This run uses the IHP SG13G2 PDK with a modified .lib file. The gates' delay, capacitance and power values were changed, so the results differ from those of the original IHP SG13G2. The other PDK files (.lef, .gds, wire RC) are unchanged.

`config.mk`:
```
export PLATFORM = ihp-sg13g2
export DESIGN_NAME = piso_stream_serializer
export DESIGN_NICKNAME = d
export VERILOG_FILES = /design/src/rtl/piso_pkg.sv /design/src/rtl/piso_beat_counter.sv /design/src/rtl/piso_stream_serializer.sv
export SDC_FILE = /design/constraint.sdc
export NUM_CORES = 1
export LEC_CHECK = 0
export BUFFER_PORTS_ARGS = -buffer_cell sg13g2_buf_1
export CAP_MARGIN = 20
export CORE_MARGIN = 25
export CORE_UTILIZATION = 35
export CTS_BUF_LIST = sg13g2_buf_8
export CTS_CLUSTER_DIAMETER = 60
export DETAILED_ROUTE_END_ITERATION = 8
export GPL_ROUTABILITY_DRIVEN = 0
export LIB_FILES = /design/modified/sg13g2_stdcell_typ_1p20V_25C.lib
export PLACE_DENSITY_LB_ADDON = 0.05
export SETUP_SLACK_MARGIN = 0.1
export SLEW_MARGIN = 0
export SYNTH_ARGS = -nofsm -noshare
export SYNTH_HDL_FRONTEND = slang
export SYNTH_SLANG_ARGS = --single-unit
```
`constraint.sdc`:
```
create_clock -name clk -period 5.3 [get_ports clk]
set_input_delay 0.265 -clock clk [delete_from_list [all_inputs] [get_ports clk]]
set_output_delay 0.265 -clock clk [all_outputs]
set_load 0.03 [all_outputs]
```
`src/rtl/piso_pkg.sv`:
```
// Shared state encoding and elaboration-time sizing helpers for the PISO serializer.
// Latency: not applicable (types and constant functions only).
// Backpressure: not applicable.
package piso_pkg;

  typedef enum logic {
    ST_IDLE  = 1'b0,
    ST_SHIFT = 1'b1
  } piso_state_t;

  // Ceiling log2; clog2(1) = 0, callers clamp to a minimum width themselves.
  function automatic int clog2(input int value);
    int result;
    int v;
    result = 0;
    v      = value - 1;
    while (v > 0) begin
      result = result + 1;
      v      = v >> 1;
    end
    return result;
  endfunction

  // Number of serial beats needed to drain one parallel word.
  function automatic int beats(input int data_w, input int lanes);
    return (lanes > 0) ? (data_w / lanes) : 1;
  endfunction

  // Beat counter width: enough to hold BEATS-1, never narrower than one bit.
  function automatic int cnt_width(input int n_beats);
    int w;
    w = clog2(n_beats);
    return (w < 1) ? 1 : w;
  endfunction

endpackage

```
`src/rtl/piso_beat_counter.sv`:
```
// Beat index counter for one word in flight; flags the final beat of the word.
// Latency: terminal is combinational from the registered count.
// Backpressure: advances only when en (beat handshake) is high; load restarts at beat 0.
module piso_beat_counter
  import piso_pkg::*;
#(
  parameter int BEATS = 8
) (
  input  logic clk,
  input  logic rst,
  input  logic load,
  input  logic en,
  output logic terminal
);

  localparam int               CNT_W = cnt_width(BEATS);
  localparam logic [CNT_W-1:0] LAST  = CNT_W'(BEATS - 1);

  logic [CNT_W-1:0] count;

  // Count handshaked beats; a new word (load) wins over an advance in the same cycle.
  always_ff @(posedge clk) begin
    if (rst) begin
      count <= '0;
    end else if (load) begin
      count <= '0;
    end else if (en) begin
      count <= terminal ? '0 : count + 1'b1;
    end
  end

  // Final beat of the word: with a single beat per word every beat is final.
  always_comb begin
    terminal = (count == LAST);
  end

endmodule

```
`src/rtl/piso_stream_serializer.sv`:
```
// Parallel-in serial-out converter: one DATA_W word out as DATA_W/LANES beats, LSB- or MSB-first.
// Latency: first beat valid the cycle after the word is accepted; back-to-back words with no bubble.
// Backpressure: m_ready low freezes the presented beat; s_ready only in IDLE or on the last-beat handshake.
module piso_stream_serializer
  import piso_pkg::*;
#(
  parameter int DATA_W = 8,
  parameter int LANES  = 1
) (
  input  logic              clk,
  input  logic              rst,
  input  logic              s_valid,
  output logic              s_ready,
  input  logic [DATA_W-1:0] s_data,
  input  logic              s_msb_first,
  output logic              m_valid,
  input  logic              m_ready,
  output logic [LANES-1:0]  m_data,
  output logic              m_last,
  output logic              busy
);

  localparam int BEATS = beats(DATA_W, LANES);

  generate
    if ((LANES < 1) || (LANES > DATA_W) || ((DATA_W % LANES) != 0)) begin : g_bad_geometry
      $error("piso_stream_serializer: DATA_W (%0d) must be a positive multiple of LANES (%0d)",
             DATA_W, LANES);
    end
  endgenerate

  piso_state_t       state;
  piso_state_t       state_nxt;
  logic [DATA_W-1:0] sreg;
  logic              msb_first_q;
  logic              s_fire;
  logic              m_fire;
  logic              terminal;

  piso_beat_counter #(
    .BEATS (BEATS)
  ) u_beat_counter (
    .clk      (clk),
    .rst      (rst),
    .load     (s_fire),
    .en       (m_fire),
    .terminal (terminal)
  );

  // Handshake qualifiers; s_ready never looks at s_valid so upstream may wait on it.
  always_comb begin
    m_fire  = m_valid && m_ready;
    s_ready = (state == ST_IDLE) || (m_fire && m_last);
    s_fire  = s_valid && s_ready;
  end

  // FSM state register; reset drops any word in flight.
  always_ff @(posedge clk) begin
    if (rst) begin
      state <= ST_IDLE;
    end else begin
      state <= state_nxt;
    end
  end

  // FSM next state: a word accepted on the final beat keeps us in SHIFT with no bubble.
  always_comb begin
    state_nxt = state;
    case (state)
      ST_IDLE: begin
        if (s_fire) begin
          state_nxt = ST_SHIFT;
        end
      end
      ST_SHIFT: begin
        if (m_fire && m_last && !s_fire) begin
          state_nxt = ST_IDLE;
        end
      end
      default: begin
        state_nxt = ST_IDLE;
      end
    endcase
  end

  // FSM outputs: a beat is presented for the whole of SHIFT, even while stalled.
  always_comb begin
    m_valid = 1'b0;
    busy    = 1'b0;
    m_last  = 1'b0;
    case (state)
      ST_SHIFT: begin
        m_valid = 1'b1;
        busy    = 1'b1;
        m_last  = terminal;
      end
      default: begin
        m_valid = 1'b0;
      end
    endcase
  end

  // Shift register and order flag: load on accept, shift toward the output end on each beat.
  // Zero fill means the register is empty (all zero) once a word has fully drained.
  always_ff @(posedge clk) begin
    if (rst) begin
      sreg        <= '0;
      msb_first_q <= 1'b0;
    end else if (s_fire) begin
      sreg        <= s_data;
      msb_first_q <= s_msb_first;
    end else if (m_fire) begin
      if (msb_first_q) begin
        sreg <= sreg << LANES;
      end else begin
        sreg <= sreg >> LANES;
      end
    end
  end

  // Direction mux: pick the top or bottom slice; lane i stays bit i of the slice.
  always_comb begin
    if (msb_first_q) begin
      m_data = sreg[DATA_W-1 -: LANES];
    end else begin
      m_data = sreg[LANES-1:0];
    end
  end

  // A stalled beat must stay presented unchanged until it is taken.
  a_stall_hold : assert property (@(posedge clk) disable iff (rst)
    (m_valid && !m_ready) |=> (m_valid && $stable(m_data) && $stable(m_last)));

  // Upstream is only offered a slot in SHIFT when the final beat leaves this cycle.
  a_ready_in_shift : assert property (@(posedge clk) disable iff (rst)
    (s_ready && (state == ST_SHIFT)) |-> (m_fire && m_last));

endmodule
```
`ihp-sg13g2_excerpts/config.mk`:
```
# From ihp-sg13g2/config.mk (excerpt)
# A value set with ?= is a default, which the design's own settings replace.
export DONT_USE_CELLS += \
sg13g2_lgcp_1 \
sg13g2_sighold \
sg13g2_slgcp_1 \
sg13g2_dfrbp_2
export IO_PLACER_V ?= Metal2
export IO_PLACER_H ?= Metal3
export MIN_ROUTING_LAYER    ?= Metal2
export MAX_ROUTING_LAYER    ?= Metal5
```
`ihp-sg13g2_excerpts/tech.lef`:
```
# From ihp-sg13g2/lef/sg13g2_tech.lef (excerpt)
LAYER Metal1
  TYPE ROUTING ;
  DIRECTION HORIZONTAL ;
  PITCH 0.42 ;
  WIDTH 0.16 ;
END Metal1
LAYER Metal2
  TYPE ROUTING ;
  DIRECTION VERTICAL ;
  PITCH 0.48 ;
  WIDTH 0.20 ;
END Metal2
LAYER Metal3
  TYPE ROUTING ;
  DIRECTION HORIZONTAL ;
  PITCH 0.42 ;
  WIDTH 0.20 ;
END Metal3
LAYER Metal4
  TYPE ROUTING ;
  DIRECTION VERTICAL ;
  PITCH 0.48 ;
  WIDTH 0.20 ;
END Metal4
LAYER Metal5
  TYPE ROUTING ;
  DIRECTION HORIZONTAL ;
  PITCH 0.42 ;
  WIDTH 0.20 ;
END Metal5
# From ihp-sg13g2/lef/sg13g2_stdcell.lef (excerpt)
SITE CoreSite
  CLASS CORE ;
  SIZE 0.48 BY 3.78 ;
END CoreSite
```
`ihp-sg13g2_excerpts/setRC.tcl`:
```
# From ihp-sg13g2/setRC.tcl (excerpt)
# Resistance in kohm and capacitance in pF, per um of wire. Final timing uses extracted values instead.
set_layer_rc -layer Metal2 -resistance 2.53519E-03 -capacitance 1.69121E-04
set_layer_rc -layer Metal3 -resistance 1.54329E-03 -capacitance 1.82832E-04
set_layer_rc -layer Metal4 -resistance 6.31424E-04 -capacitance 1.66454E-04
set_layer_rc -layer Metal5 -resistance 6.84051E-04 -capacitance 8.57431E-05
set_wire_rc -signal -resistance 2.07259E-03 -capacitance 1.73072E-04
set_wire_rc -clock -resistance 2.48603E-03 -capacitance 1.44812E-04
```
`ihp-sg13g2_excerpts/modified/cells.lib`:
```
/* modified .lib: these are not the original PDK's values */
/* An excerpt, not the whole library; the values are the modified ones that the flow read. Cells:
   for some kinds of gate, the type with the most total area after synthesis. It also covers part of
   the worst setup path after layout. Some of that path's arcs have their delay table, with only the
   index points near the path's slews and loads. The other tables are samples, cut to their first
   index points. Other cells, attributes and tables are omitted. */
/* /design/modified/sg13g2_stdcell_typ_1p20V_25C.lib (modified) */
library (sg13g2_stdcell_typ_1p20V_25C) {
  delay_model : table_lookup;
  capacitive_load_unit (1,pf);
  leakage_power_unit : "1pW";
  time_unit : "1ns";
  voltage_unit : "1V";
  nom_voltage : 1.2;
  power_lut_template (POWER_7x7ds1) {
    variable_1 : input_transition_time;
    variable_2 : total_output_net_capacitance;
  }
  lu_table_template (TIMING_DELAY_7x7ds1) {
    variable_1 : input_net_transition;
    variable_2 : total_output_net_capacitance;
  }
  power_lut_template (passive_POWER_7x1ds1) {
    variable_1 : input_transition_time;
  }
  cell (sg13g2_a21oi_1) {
    area : 9.072;
    cell_leakage_power : 114.477;
    pin (Y) {
      direction : "output";
      function : "!((A1*A2)+B1)";
      max_capacitance : 0.3;
    }
    pin (A1) {
      direction : "input";
      capacitance : 0.0039181;
      rise_capacitance : 0.0038817;
      fall_capacitance : 0.0039545;
    }
    pin (A2) {
      direction : "input";
      capacitance : 0.00396434;
      rise_capacitance : 0.00402457;
      fall_capacitance : 0.00390411;
    }
    pin (B1) {
      direction : "input";
      capacitance : 0.00374178;
      rise_capacitance : 0.00383344;
      fall_capacitance : 0.00365013;
    }
  }
  cell (sg13g2_a21oi_2) {
    area : 14.5152;
    pin (Y) {
      direction : "output";
      function : "!((A1*A2)+B1)";
      max_capacitance : 0.6;
      timing () {
        related_pin : "A2";
        timing_sense : negative_unate;
        timing_type : combinational;
        cell_rise (TIMING_DELAY_7x7ds1) {
          index_1 ("0.0966, 0.174, 0.3294, 0.6408");
          index_2 ("0.001, 0.0468");
          values ( \
            "0.152384, 0.424581", \
            "0.183398, 0.478581", \
            "0.223183, 0.573968", \
            "0.270368, 0.726466" \
          );
        }
      }
    }
    pin (A1) {
      direction : "input";
      capacitance : 0.00755695;
      rise_capacitance : 0.00748554;
      fall_capacitance : 0.00762835;
    }
    pin (A2) {
      direction : "input";
      capacitance : 0.00790436;
      rise_capacitance : 0.00802277;
      fall_capacitance : 0.00778596;
    }
    pin (B1) {
      direction : "input";
      capacitance : 0.00733214;
      rise_capacitance : 0.00751615;
      fall_capacitance : 0.00714813;
    }
  }
  cell (sg13g2_and4_1) {
    area : 14.5152;
    cell_leakage_power : 171.657;
    pin (X) {
      direction : "output";
      function : "(A*B*C*D)";
      max_capacitance : 0.3;
      timing () {
        related_pin : "A";
        timing_sense : positive_unate;
        timing_type : combinational;
        cell_rise (TIMING_DELAY_7x7ds1) {
          index_1 ("0.0186, 0.0966");
          index_2 ("0.001, 0.0234");
          values ( \
            "0.152469, 0.263511", \
            "0.192772, 0.304733" \
          );
        }
      }
    }
    pin (A) {
      direction : "input";
      capacitance : 0.00272524;
      rise_capacitance : 0.00270986;
      fall_capacitance : 0.00274061;
    }
    pin (B) {
      direction : "input";
      capacitance : 0.00287016;
      rise_capacitance : 0.0029098;
      fall_capacitance : 0.00283051;
    }
    pin (C) {
      direction : "input";
      capacitance : 0.00286487;
      rise_capacitance : 0.00291522;
      fall_capacitance : 0.00281452;
    }
    pin (D) {
      direction : "input";
      capacitance : 0.00287402;
      rise_capacitance : 0.00293523;
      fall_capacitance : 0.00281281;
    }
  }
  cell (sg13g2_buf_1) {
    area : 7.2576;
    cell_leakage_power : 198.571;
    pin (X) {
      direction : "output";
      function : "A";
      max_capacitance : 0.3;
      timing () {
        related_pin : "A";
        timing_sense : positive_unate;
        timing_type : combinational;
        cell_rise (TIMING_DELAY_7x7ds1) {
          index_1 ("0.0966, 0.174, 0.3294");
          index_2 ("0.0234, 0.039, 0.0648");
          values ( \
            "0.182058, 0.235307, 0.322922", \
            "0.20835, 0.261498, 0.34926", \
            "0.247299, 0.300347, 0.387712" \
          );
        }
      }
    }
    pin (A) {
      direction : "input";
      capacitance : 0.00325928;
      rise_capacitance : 0.00330153;
      fall_capacitance : 0.00321703;
    }
  }
  cell (sg13g2_dfrbpq_1) {
    area : 48.9888;
    cell_leakage_power : 607.514;
    pin (Q) {
      direction : "output";
      function : "IQ";
      max_capacitance : 0.3;
      timing () {
        related_pin : "CLK";
        timing_sense : non_unate;
        timing_type : rising_edge;
        cell_rise (TIMING_DELAY_7x7ds1) {
          index_1 ("0.0186, 0.0966");
          index_2 ("0.0234, 0.039");
          values ( \
            "0.23928, 0.286062", \
            "0.280478, 0.327385" \
          );
        }
      }
    }
    pin (CLK) {
      direction : "input";
      capacitance : 0.00326822;
      rise_capacitance : 0.00350383;
      fall_capacitance : 0.00299334;
      internal_power () {
        rise_power (passive_POWER_7x1ds1) {
          index_1 ("0.0186, 0.0966");
          values ( \
            "0.0181168, 0.0174832" \
          );
        }
      }
    }
    pin (D) {
      direction : "input";
      capacitance : 0.00167515;
      rise_capacitance : 0.00166325;
      fall_capacitance : 0.00168707;
    }
    pin (RESET_B) {
      direction : "input";
      capacitance : 0.00600226;
      rise_capacitance : 0.00601398;
      fall_capacitance : 0.00599249;
    }
    ff (IQ,IQN) {
      clear : "RESET_B'";
      clocked_on : "CLK";
      next_state : "D";
    }
  }
  cell (sg13g2_inv_1) {
    area : 5.4432;
    cell_leakage_power : 80.0141;
    pin (Y) {
      direction : "output";
      function : "!(A)";
      max_capacitance : 0.3;
      timing () {
        related_pin : "A";
        timing_sense : negative_unate;
        timing_type : combinational;
        cell_rise (TIMING_DELAY_7x7ds1) {
          index_1 ("0.0186, 0.0966");
          index_2 ("0.001, 0.0234, 0.039");
          values ( \
            "0.0339318, 0.14008, 0.211426", \
            "0.0657251, 0.210175, 0.284364" \
          );
        }
      }
    }
    pin (A) {
      direction : "input";
      capacitance : 0.00318287;
      rise_capacitance : 0.00324031;
      fall_capacitance : 0.00312544;
    }
  }
  cell (sg13g2_mux2_1) {
    area : 18.144;
    cell_leakage_power : 529.629;
    pin (X) {
      direction : "output";
      function : "(!S*A0)+(S*A1)";
      max_capacitance : 0.3;
      timing () {
        related_pin : "A0";
        timing_sense : positive_unate;
        timing_type : combinational;
        cell_rise (TIMING_DELAY_7x7ds1) {
          index_1 ("0.0186, 0.0966");
          index_2 ("0.001, 0.0234, 0.039");
          values ( \
            "0.110423, 0.209128, 0.27117", \
            "0.16006, 0.25923, 0.321407" \
          );
        }
      }
    }
    pin (A0) {
      direction : "input";
      capacitance : 0.00378155;
      rise_capacitance : 0.00383929;
      fall_capacitance : 0.00372379;
    }
    pin (A1) {
      direction : "input";
      capacitance : 0.00392307;
      rise_capacitance : 0.00398058;
      fall_capacitance : 0.00386556;
    }
    pin (S) {
      direction : "input";
      capacitance : 0.00686842;
      rise_capacitance : 0.00693136;
      fall_capacitance : 0.00680548;
    }
  }
  cell (sg13g2_nand3_1) {
    area : 9.072;
    cell_leakage_power : 142.111;
    pin (Y) {
      direction : "output";
      function : "!(A*B*C)";
      max_capacitance : 0.3;
      timing () {
        related_pin : "B";
        timing_sense : negative_unate;
        timing_type : combinational;
        cell_rise (TIMING_DELAY_7x7ds1) {
          index_1 ("0.0966, 0.174, 0.3294");
          index_2 ("0.001, 0.0234, 0.039");
          values ( \
            "0.0912752, 0.218277, 0.289472", \
            "0.115408, 0.274248, 0.352904", \
            "0.147046, 0.362122, 0.459926" \
          );
        }
      }
      internal_power () {
        related_pin : "C";
        rise_power (POWER_7x7ds1) {
          index_1 ("0.0186, 0.0966");
          index_2 ("0.001, 0.0234, 0.039");
          values ( \
            "0.0030036, 0.00301882, 0.00296823", \
            "0.00273245, 0.00288256, 0.00287515" \
          );
        }
      }
    }
    pin (A) {
      direction : "input";
      capacitance : 0.00359971;
      rise_capacitance : 0.00364467;
      fall_capacitance : 0.00355475;
    }
    pin (B) {
      direction : "input";
      capacitance : 0.00376186;
      rise_capacitance : 0.00389364;
      fall_capacitance : 0.00363009;
    }
    pin (C) {
      direction : "input";
      capacitance : 0.00372396;
      rise_capacitance : 0.00387531;
      fall_capacitance : 0.00357261;
    }
  }
  cell (sg13g2_nand4_1) {
    area : 10.8864;
    pin (Y) {
      direction : "output";
      function : "!(A*B*C*D)";
      max_capacitance : 0.3;
      timing () {
        related_pin : "B";
        timing_sense : negative_unate;
        timing_type : combinational;
        cell_fall (TIMING_DELAY_7x7ds1) {
          index_1 ("0.0966, 0.174");
          index_2 ("0.001, 0.0234, 0.039");
          values ( \
            "0.155367, 0.44996, 0.646654", \
            "0.184858, 0.498552, 0.696693" \
          );
        }
      }
      timing () {
        related_pin : "C";
        timing_sense : negative_unate;
        timing_type : combinational;
        cell_fall (TIMING_DELAY_7x7ds1) {
          index_1 ("0.174, 0.3294");
          index_2 ("0.001, 0.0234, 0.039");
          values ( \
            "0.196421, 0.501072, 0.698861", \
            "0.238779, 0.575986, 0.78009" \
          );
        }
      }
    }
    pin (A) {
      direction : "input";
      capacitance : 0.00358879;
      rise_capacitance : 0.00362809;
      fall_capacitance : 0.00354947;
    }
    pin (B) {
      direction : "input";
      capacitance : 0.00376292;
      rise_capacitance : 0.00388373;
      fall_capacitance : 0.00364211;
    }
    pin (C) {
      direction : "input";
      capacitance : 0.00378634;
      rise_capacitance : 0.00392303;
      fall_capacitance : 0.00364965;
    }
    pin (D) {
      direction : "input";
      capacitance : 0.00374917;
      rise_capacitance : 0.00390159;
      fall_capacitance : 0.00359677;
    }
  }
  cell (sg13g2_nor3_1) {
    area : 9.072;
    cell_leakage_power : 119.806;
    pin (Y) {
      direction : "output";
      function : "!(A+B+C)";
      max_capacitance : 0.3;
      timing () {
        related_pin : "A";
        timing_sense : negative_unate;
        timing_type : combinational;
        cell_rise (TIMING_DELAY_7x7ds1) {
          index_1 ("0.0186, 0.0966, 0.174");
          index_2 ("0.001, 0.0234, 0.039");
          values ( \
            "0.0913523, 0.327966, 0.490449", \
            "0.121785, 0.360551, 0.523543", \
            "0.140266, 0.386373, 0.549619" \
          );
        }
      }
    }
    pin (A) {
      direction : "input";
      capacitance : 0.00361318;
      rise_capacitance : 0.00356416;
      fall_capacitance : 0.00366218;
    }
    pin (B) {
      direction : "input";
      capacitance : 0.00362671;
      rise_capacitance : 0.00361518;
      fall_capacitance : 0.00363826;
    }
    pin (C) {
      direction : "input";
      capacitance : 0.00347851;
      rise_capacitance : 0.00357142;
      fall_capacitance : 0.00338561;
    }
  }
  cell (sg13g2_o21ai_1) {
    area : 9.072;
    cell_leakage_power : 255.813;
    pin (Y) {
      direction : "output";
      function : "!((A1+A2)*B1)";
      max_capacitance : 0.3;
      timing () {
        related_pin : "A1";
        timing_sense : negative_unate;
        timing_type : combinational;
        cell_rise (TIMING_DELAY_7x7ds1) {
          index_1 ("0.0186, 0.0966, 0.174");
          index_2 ("0.001, 0.0234, 0.039");
          values ( \
            "0.119646, 0.400292, 0.592461", \
            "0.170673, 0.458297, 0.650973", \
            "0.203852, 0.507939, 0.70132" \
          );
        }
      }
    }
    pin (A1) {
      direction : "input";
      capacitance : 0.00505732;
      rise_capacitance : 0.00519627;
      fall_capacitance : 0.00491838;
    }
    pin (A2) {
      direction : "input";
      capacitance : 0.0050109;
      rise_capacitance : 0.00529131;
      fall_capacitance : 0.00473049;
    }
    pin (B1) {
      direction : "input";
      capacitance : 0.00481445;
      rise_capacitance : 0.00494943;
      fall_capacitance : 0.00467946;
    }
  }
  cell (sg13g2_or4_2) {
    area : 16.3296;
    cell_leakage_power : 183.692;
    pin (X) {
      direction : "output";
      function : "(A+B+C+D)";
      max_capacitance : 0.6;
      timing () {
        related_pin : "A";
        timing_sense : positive_unate;
        timing_type : combinational;
        cell_rise (TIMING_DELAY_7x7ds1) {
          index_1 ("0.0186, 0.0966, 0.174");
          index_2 ("0.001, 0.0468, 0.078");
          values ( \
            "0.110355, 0.217739, 0.280724", \
            "0.174801, 0.282539, 0.345472", \
            "0.221715, 0.33201, 0.394536" \
          );
        }
      }
      internal_power () {
        related_pin : "D";
        rise_power (POWER_7x7ds1) {
          index_1 ("0.0186, 0.0966");
          index_2 ("0.001, 0.0468");
          values ( \
            "0.0131745, 0.0144454", \
            "0.0129698, 0.0139395" \
          );
        }
      }
    }
    pin (A) {
      direction : "input";
      capacitance : 0.00295311;
      rise_capacitance : 0.00296539;
      fall_capacitance : 0.00294081;
    }
    pin (B) {
      direction : "input";
      capacitance : 0.0028694;
      rise_capacitance : 0.00290633;
      fall_capacitance : 0.00283247;
    }
    pin (C) {
      direction : "input";
      capacitance : 0.00283302;
      rise_capacitance : 0.00288905;
      fall_capacitance : 0.002777;
    }
    pin (D) {
      direction : "input";
      capacitance : 0.00273477;
      rise_capacitance : 0.00285567;
      fall_capacitance : 0.00261388;
    }
  }
  cell (sg13g2_tiehi) {
    area : 7.2576;
    cell_leakage_power : 124.842;
    pin (L_HI) {
      direction : "output";
      function : "1";
    }
  }
  cell (sg13g2_xor2_1) {
    area : 14.5152;
    cell_leakage_power : 371.482;
    pin (X) {
      direction : "output";
      function : "(A^B)";
      max_capacitance : 0.3;
      timing () {
        related_pin : "A";
        timing_sense : non_unate;
        timing_type : combinational;
        cell_rise (TIMING_DELAY_7x7ds1) {
          index_1 ("0.0186, 0.0966");
          index_2 ("0.001, 0.0234, 0.039");
          values ( \
            "0.0869148, 0.282187, 0.415929", \
            "0.129263, 0.331175, 0.465352" \
          );
        }
      }
    }
    pin (A) {
      direction : "input";
      capacitance : 0.00586018;
      rise_capacitance : 0.00592992;
      fall_capacitance : 0.00579042;
    }
    pin (B) {
      direction : "input";
      capacitance : 0.00523832;
      rise_capacitance : 0.00532111;
      fall_capacitance : 0.00515554;
    }
  }
}
```
Results with the modified .lib:
The excerpt's cells in the synthesized netlist

Cells by type:

| cell                         | number | total area (um^2) |
|---|---|---|
| dfrbpq_1                     | 13     | 636.9 |
| nand3_1                      | 13     | 117.9 |
| or4_2                        | 6      | 98.0 |
| nand4_1                      | 8      | 87.1 |
| o21ai_1                      | 9      | 81.6 |
| nor3_1                       | 5      | 45.4 |
| mux2_1                       | 2      | 36.3 |
| buf_1                        | 4      | 29.0 |
| xor2_1                       | 2      | 29.0 |
| a21oi_1                      | 3      | 27.2 |
| a21oi_2                      | 1      | 14.5 |
| and4_1                       | 1      | 14.5 |
| inv_1                        | 2      | 10.9 |
| tiehi                        | 1      | 7.3 |
| types not in the excerpt (7) | 19     | 190.5 |
| all cells                    | 89     | 1426.1 |

Worst setup path after layout, arc by arc

Extracted parasitics: loads include the wires, and delays are computed at the effective capacitance, not at the whole load.

Path kind: reg2reg
Clock arrival at the launching flip-flop: 0.1647 ns

Arc by arc:

| cell     | pins     | edge in and out | wire delay to the input (ns) | input transition (ns) | load (pF) | cell delay (ns) |
|---|---|---|---|---|---|---|
| dfrbpq_1 | CLK -> Q | rise -> rise    | 0.0000                       | 0.0373                | 0.0256    | 0.2555 |
| nand4_1  | B -> Y   | rise -> fall    | 0.0005                       | 0.1187                | 0.0154    | 0.3562 |
| a21oi_2  | A2 -> Y  | fall -> rise    | 0.0002                       | 0.3219                | 0.0219    | 0.3800 |
| buf_1    | A -> X   | rise -> rise    | 0.0002                       | 0.2743                | 0.0376    | 0.2817 |
| buf_1    | A -> X   | rise -> rise    | 0.0002                       | 0.1945                | 0.0385    | 0.2647 |
| nand4_1  | C -> Y   | rise -> fall    | 0.0004                       | 0.1984                | 0.0047    | 0.2538 |
| nand3_1  | B -> Y   | fall -> rise    | 0.0001                       | 0.2548                | 0.0025    | 0.1448 |

Data arrival time: 2.1030 ns
Data required time: 5.3132 ns
Slack: 3.2102 ns

Results with the modified .lib:
==> qor.txt <==
Max Clk Rate: 479 MHz
Maxcap violations: 0
Die Wd: 114 µm
Vias in the first global route: 737
Clock Latency Late Sink: 0.16 ns
Yosys top cell area share: 0.447
Clock power frac: 0.236
GRT Total Usage: 0.0329
Worst Setup Start Kind: register
Global-route wire length before repair: 4.67 mm
Seq/Total Area, Yosys: 0.447
Unrepaired setup endpoints after global routing: false
Vias: 700
Yosys top cell by area: dfrbpq_1
Synth cell types: 21
Post-synth top cells: dfrbpq_1, nand3_1, o21ai_1, nand2b_1, nand4_1
Clock sink count: 13
Longest Clk Path Bufs: 2
Metal4 Wirelength: 17 µm
H-tree levels: 1
Routed vias/inst: 5.65
Fin crit share: 0.394
Post-synthesis mux area share: 0.0254
Post-CTS Setup Inserts: 0
# DRC: 0
R2R setup slack: 3.21 ns
Final Max Tran Viols: 0
Netlist Area Pre-Place: 0.00143 mm²
CP arrival: 2.10 ns
Die ar.: 0.0130 mm²
Worst-Margin Slew: 0.898 ns
WL/cell: 22.5 µm
Worst vdd ir: 0.00248 V
Pwr/cell area: 204 mW/mm²
CTS Hold Buffers Added: 0
Post-DRT Antenna Nets: 0
Die H: 114 µm
CTS tree: built
Worst hold path class: in2reg
DP HPWL: 2.29 mm
Psw: 0.0000486 W
# IOs: 18
Sw Ratio: 0.140
# rows: 16
Max-fanout violation count: 0
Antenna cell count: 0
Initial antenna violation count: 0
1st-iter DRT viols: 56
Int Pwr: 0.000298 W
Nets@finish: 138
Ys flop type: dfrbpq_1
Clock-pin slew on the worst setup and hold paths: 0.04 ns
Largest family of logic cells by synthesized area: simple AND/OR/NAND/NOR gates
Synth top area cells: dfrbpq_1, nand3_1, or4_2, nand4_1, o21ai_1
Post-synthesis xor/xnor area fraction: 0.0204
Comb pwr share: 0.091
Pin count of the biggest net entering global routing: 9
FF+latch count, synth: 13
CP Capture Type: register
Remaining global-route overflow: 0
Initial Util: 0.372
Leakage power total: 278 nW
Simple logic cell fraction of the synthesized area: 0.351
Syn_area_per_cell: 16.0 µm²
CTS resizes: 0
Syn Inst Count: 89
Seq pwr share: 0.673
Routed Metal3 length: 1.30 mm
Clock root buffer master: buf_8
CORE AREA: 0.00383 mm²
Largest fanout on the critical path: 8
Share of layout cells above drive strength 1: 0.0806
Status: completed
Fill cells: 261
Complex-gate fraction of the synthesized area: 0.0967
Setup TNS: 0 ns
Final Skew: 0.000580 ns
Max layer used: Metal4
Num CTS Buffers: 3
Routed Metal2 length: 1.47 mm
Worst slew margin: 0.642
Port buffer count: 17
Final wirelength: 2.79 mm
Min cycle time layout: 2.09 ns
Tapcell Cnt: 0
Final Hold Fails: 0
Setup CP Type: reg2reg
Synthesis Warnings: 1
First-pass DRT Iterations: 4
Final core utilization: 0.445
Finish-stage setup viols: 0
Area grow syn2layout: 19.5%
Critical path data required time: 5.31 ns
[through the flow]
stage / std cells / hold slack [ns] / setup WS [ns] / area [µm²] / total power [W]
global placement: 120 / 0.435 / 3.15 / 1630 / 0.000268
CTS: 124 / 0.343 / 3.20 / 1700 / 0.000350
detailed placement: 120 / 0.444 / 3.06 / 1630 / 0.000268
finish: 124 / 0.350 / 3.21 / 1700 / 0.000347
floorplan: 101 / 0.416 / 3.61 / 1510 / 0.000260
global route: 124 / 0.351 / 2.92 / 1700 / 0.000356
[power by group through the flow]
stage / combinational (W) / clock (W) / sequential, W
after floorplan: 0.0000237 / 0 / 0.000236
after global placement: 0.0000321 / 0 / 0.000236
after detailed placement: 0.0000319 / 0 / 0.000236
after CTS: 0.0000320 / 0.0000843 / 0.000233
after global routing: 0.0000353 / 0.0000872 / 0.000234
final: 0.0000317 / 0.0000818 / 0.000233
[area by class of cell]
type                    instances  area [µm²]  area share
clock buffers                   3        70.8      0.0415
clock inverters                 1        5.44     0.00319
inverters                       2        10.9     0.00639
multi-input cells              67         704       0.413
flip-flops and latches         13         637       0.374
tie cells                      13        94.3      0.0554
repair buffers                 25         181       0.106
[metal layers]
layer / up-vias / GRT usage
Metal4: 0 / 0
Metal5: - / 0
Metal2: 299 / 0.0807
Metal1: 393 / -
Metal3: 8 / 0.0539
[state kept, by name, summed over array words and instances (netlist names)]
register	count
u_beat_counter.count	3
state	1
msb_first_q	1
sreg	8
[path summary, 6_finish.rpt]
check	cells after the start	end	from
min reg2reg	2	msb_first_q$_SDFFE_PP0P_	msb_first_q$_SDFFE_PP0P_
min	3	sreg[7]$_SDFFE_PP0P_	s_data[7]
max reg2reg	6	sreg[2]$_SDFFE_PP0P_	u_beat_counter.count[0]$_SDFFE_PP0P_
max	6	sreg[2]$_SDFFE_PP0P_	u_beat_counter.count[0]$_SDFFE_PP0P_
[cells by family after synthesis]
| kind of cell | count (synthesis) |
|---|---|
| other | 1 |
| AND/OR/NAND/NOR | 49 |
| flip-flops | 13 |
| multiplexers | 2 |
| AO/OA/AOI/OAI | 14 |
| XOR/XNOR | 2 |
| buffers and inverters | 8 |
[placed cells by master, fill, tap and decap left out]
cell type / count
nand2b_1: 8
a21oi_2: 1
mux2_1: 2
inv_1: 3
nand2_1: 3
buf_1: 25
o21ai_1: 9
buf_8: 3
tiehi: 13
nand4_1: 8
nand3_1: 13
nor2_1: 1
a221oi_1: 1
and4_1: 1
xor2_1: 2
nor3_1: 5
or4_2: 6
dfrbpq_1: 13
nor2b_1: 4
a21oi_1: 3
[critical path: stages (launching register included)]
cell,delay [ns]
dfrbpq_1,0.26
nand4_1,0.36
a21oi_2,0.38
buf_1,0.28
buf_1,0.26
nand4_1,0.25
nand3_1,0.14
No activity file was read; power rests on OpenSTA's default activity.
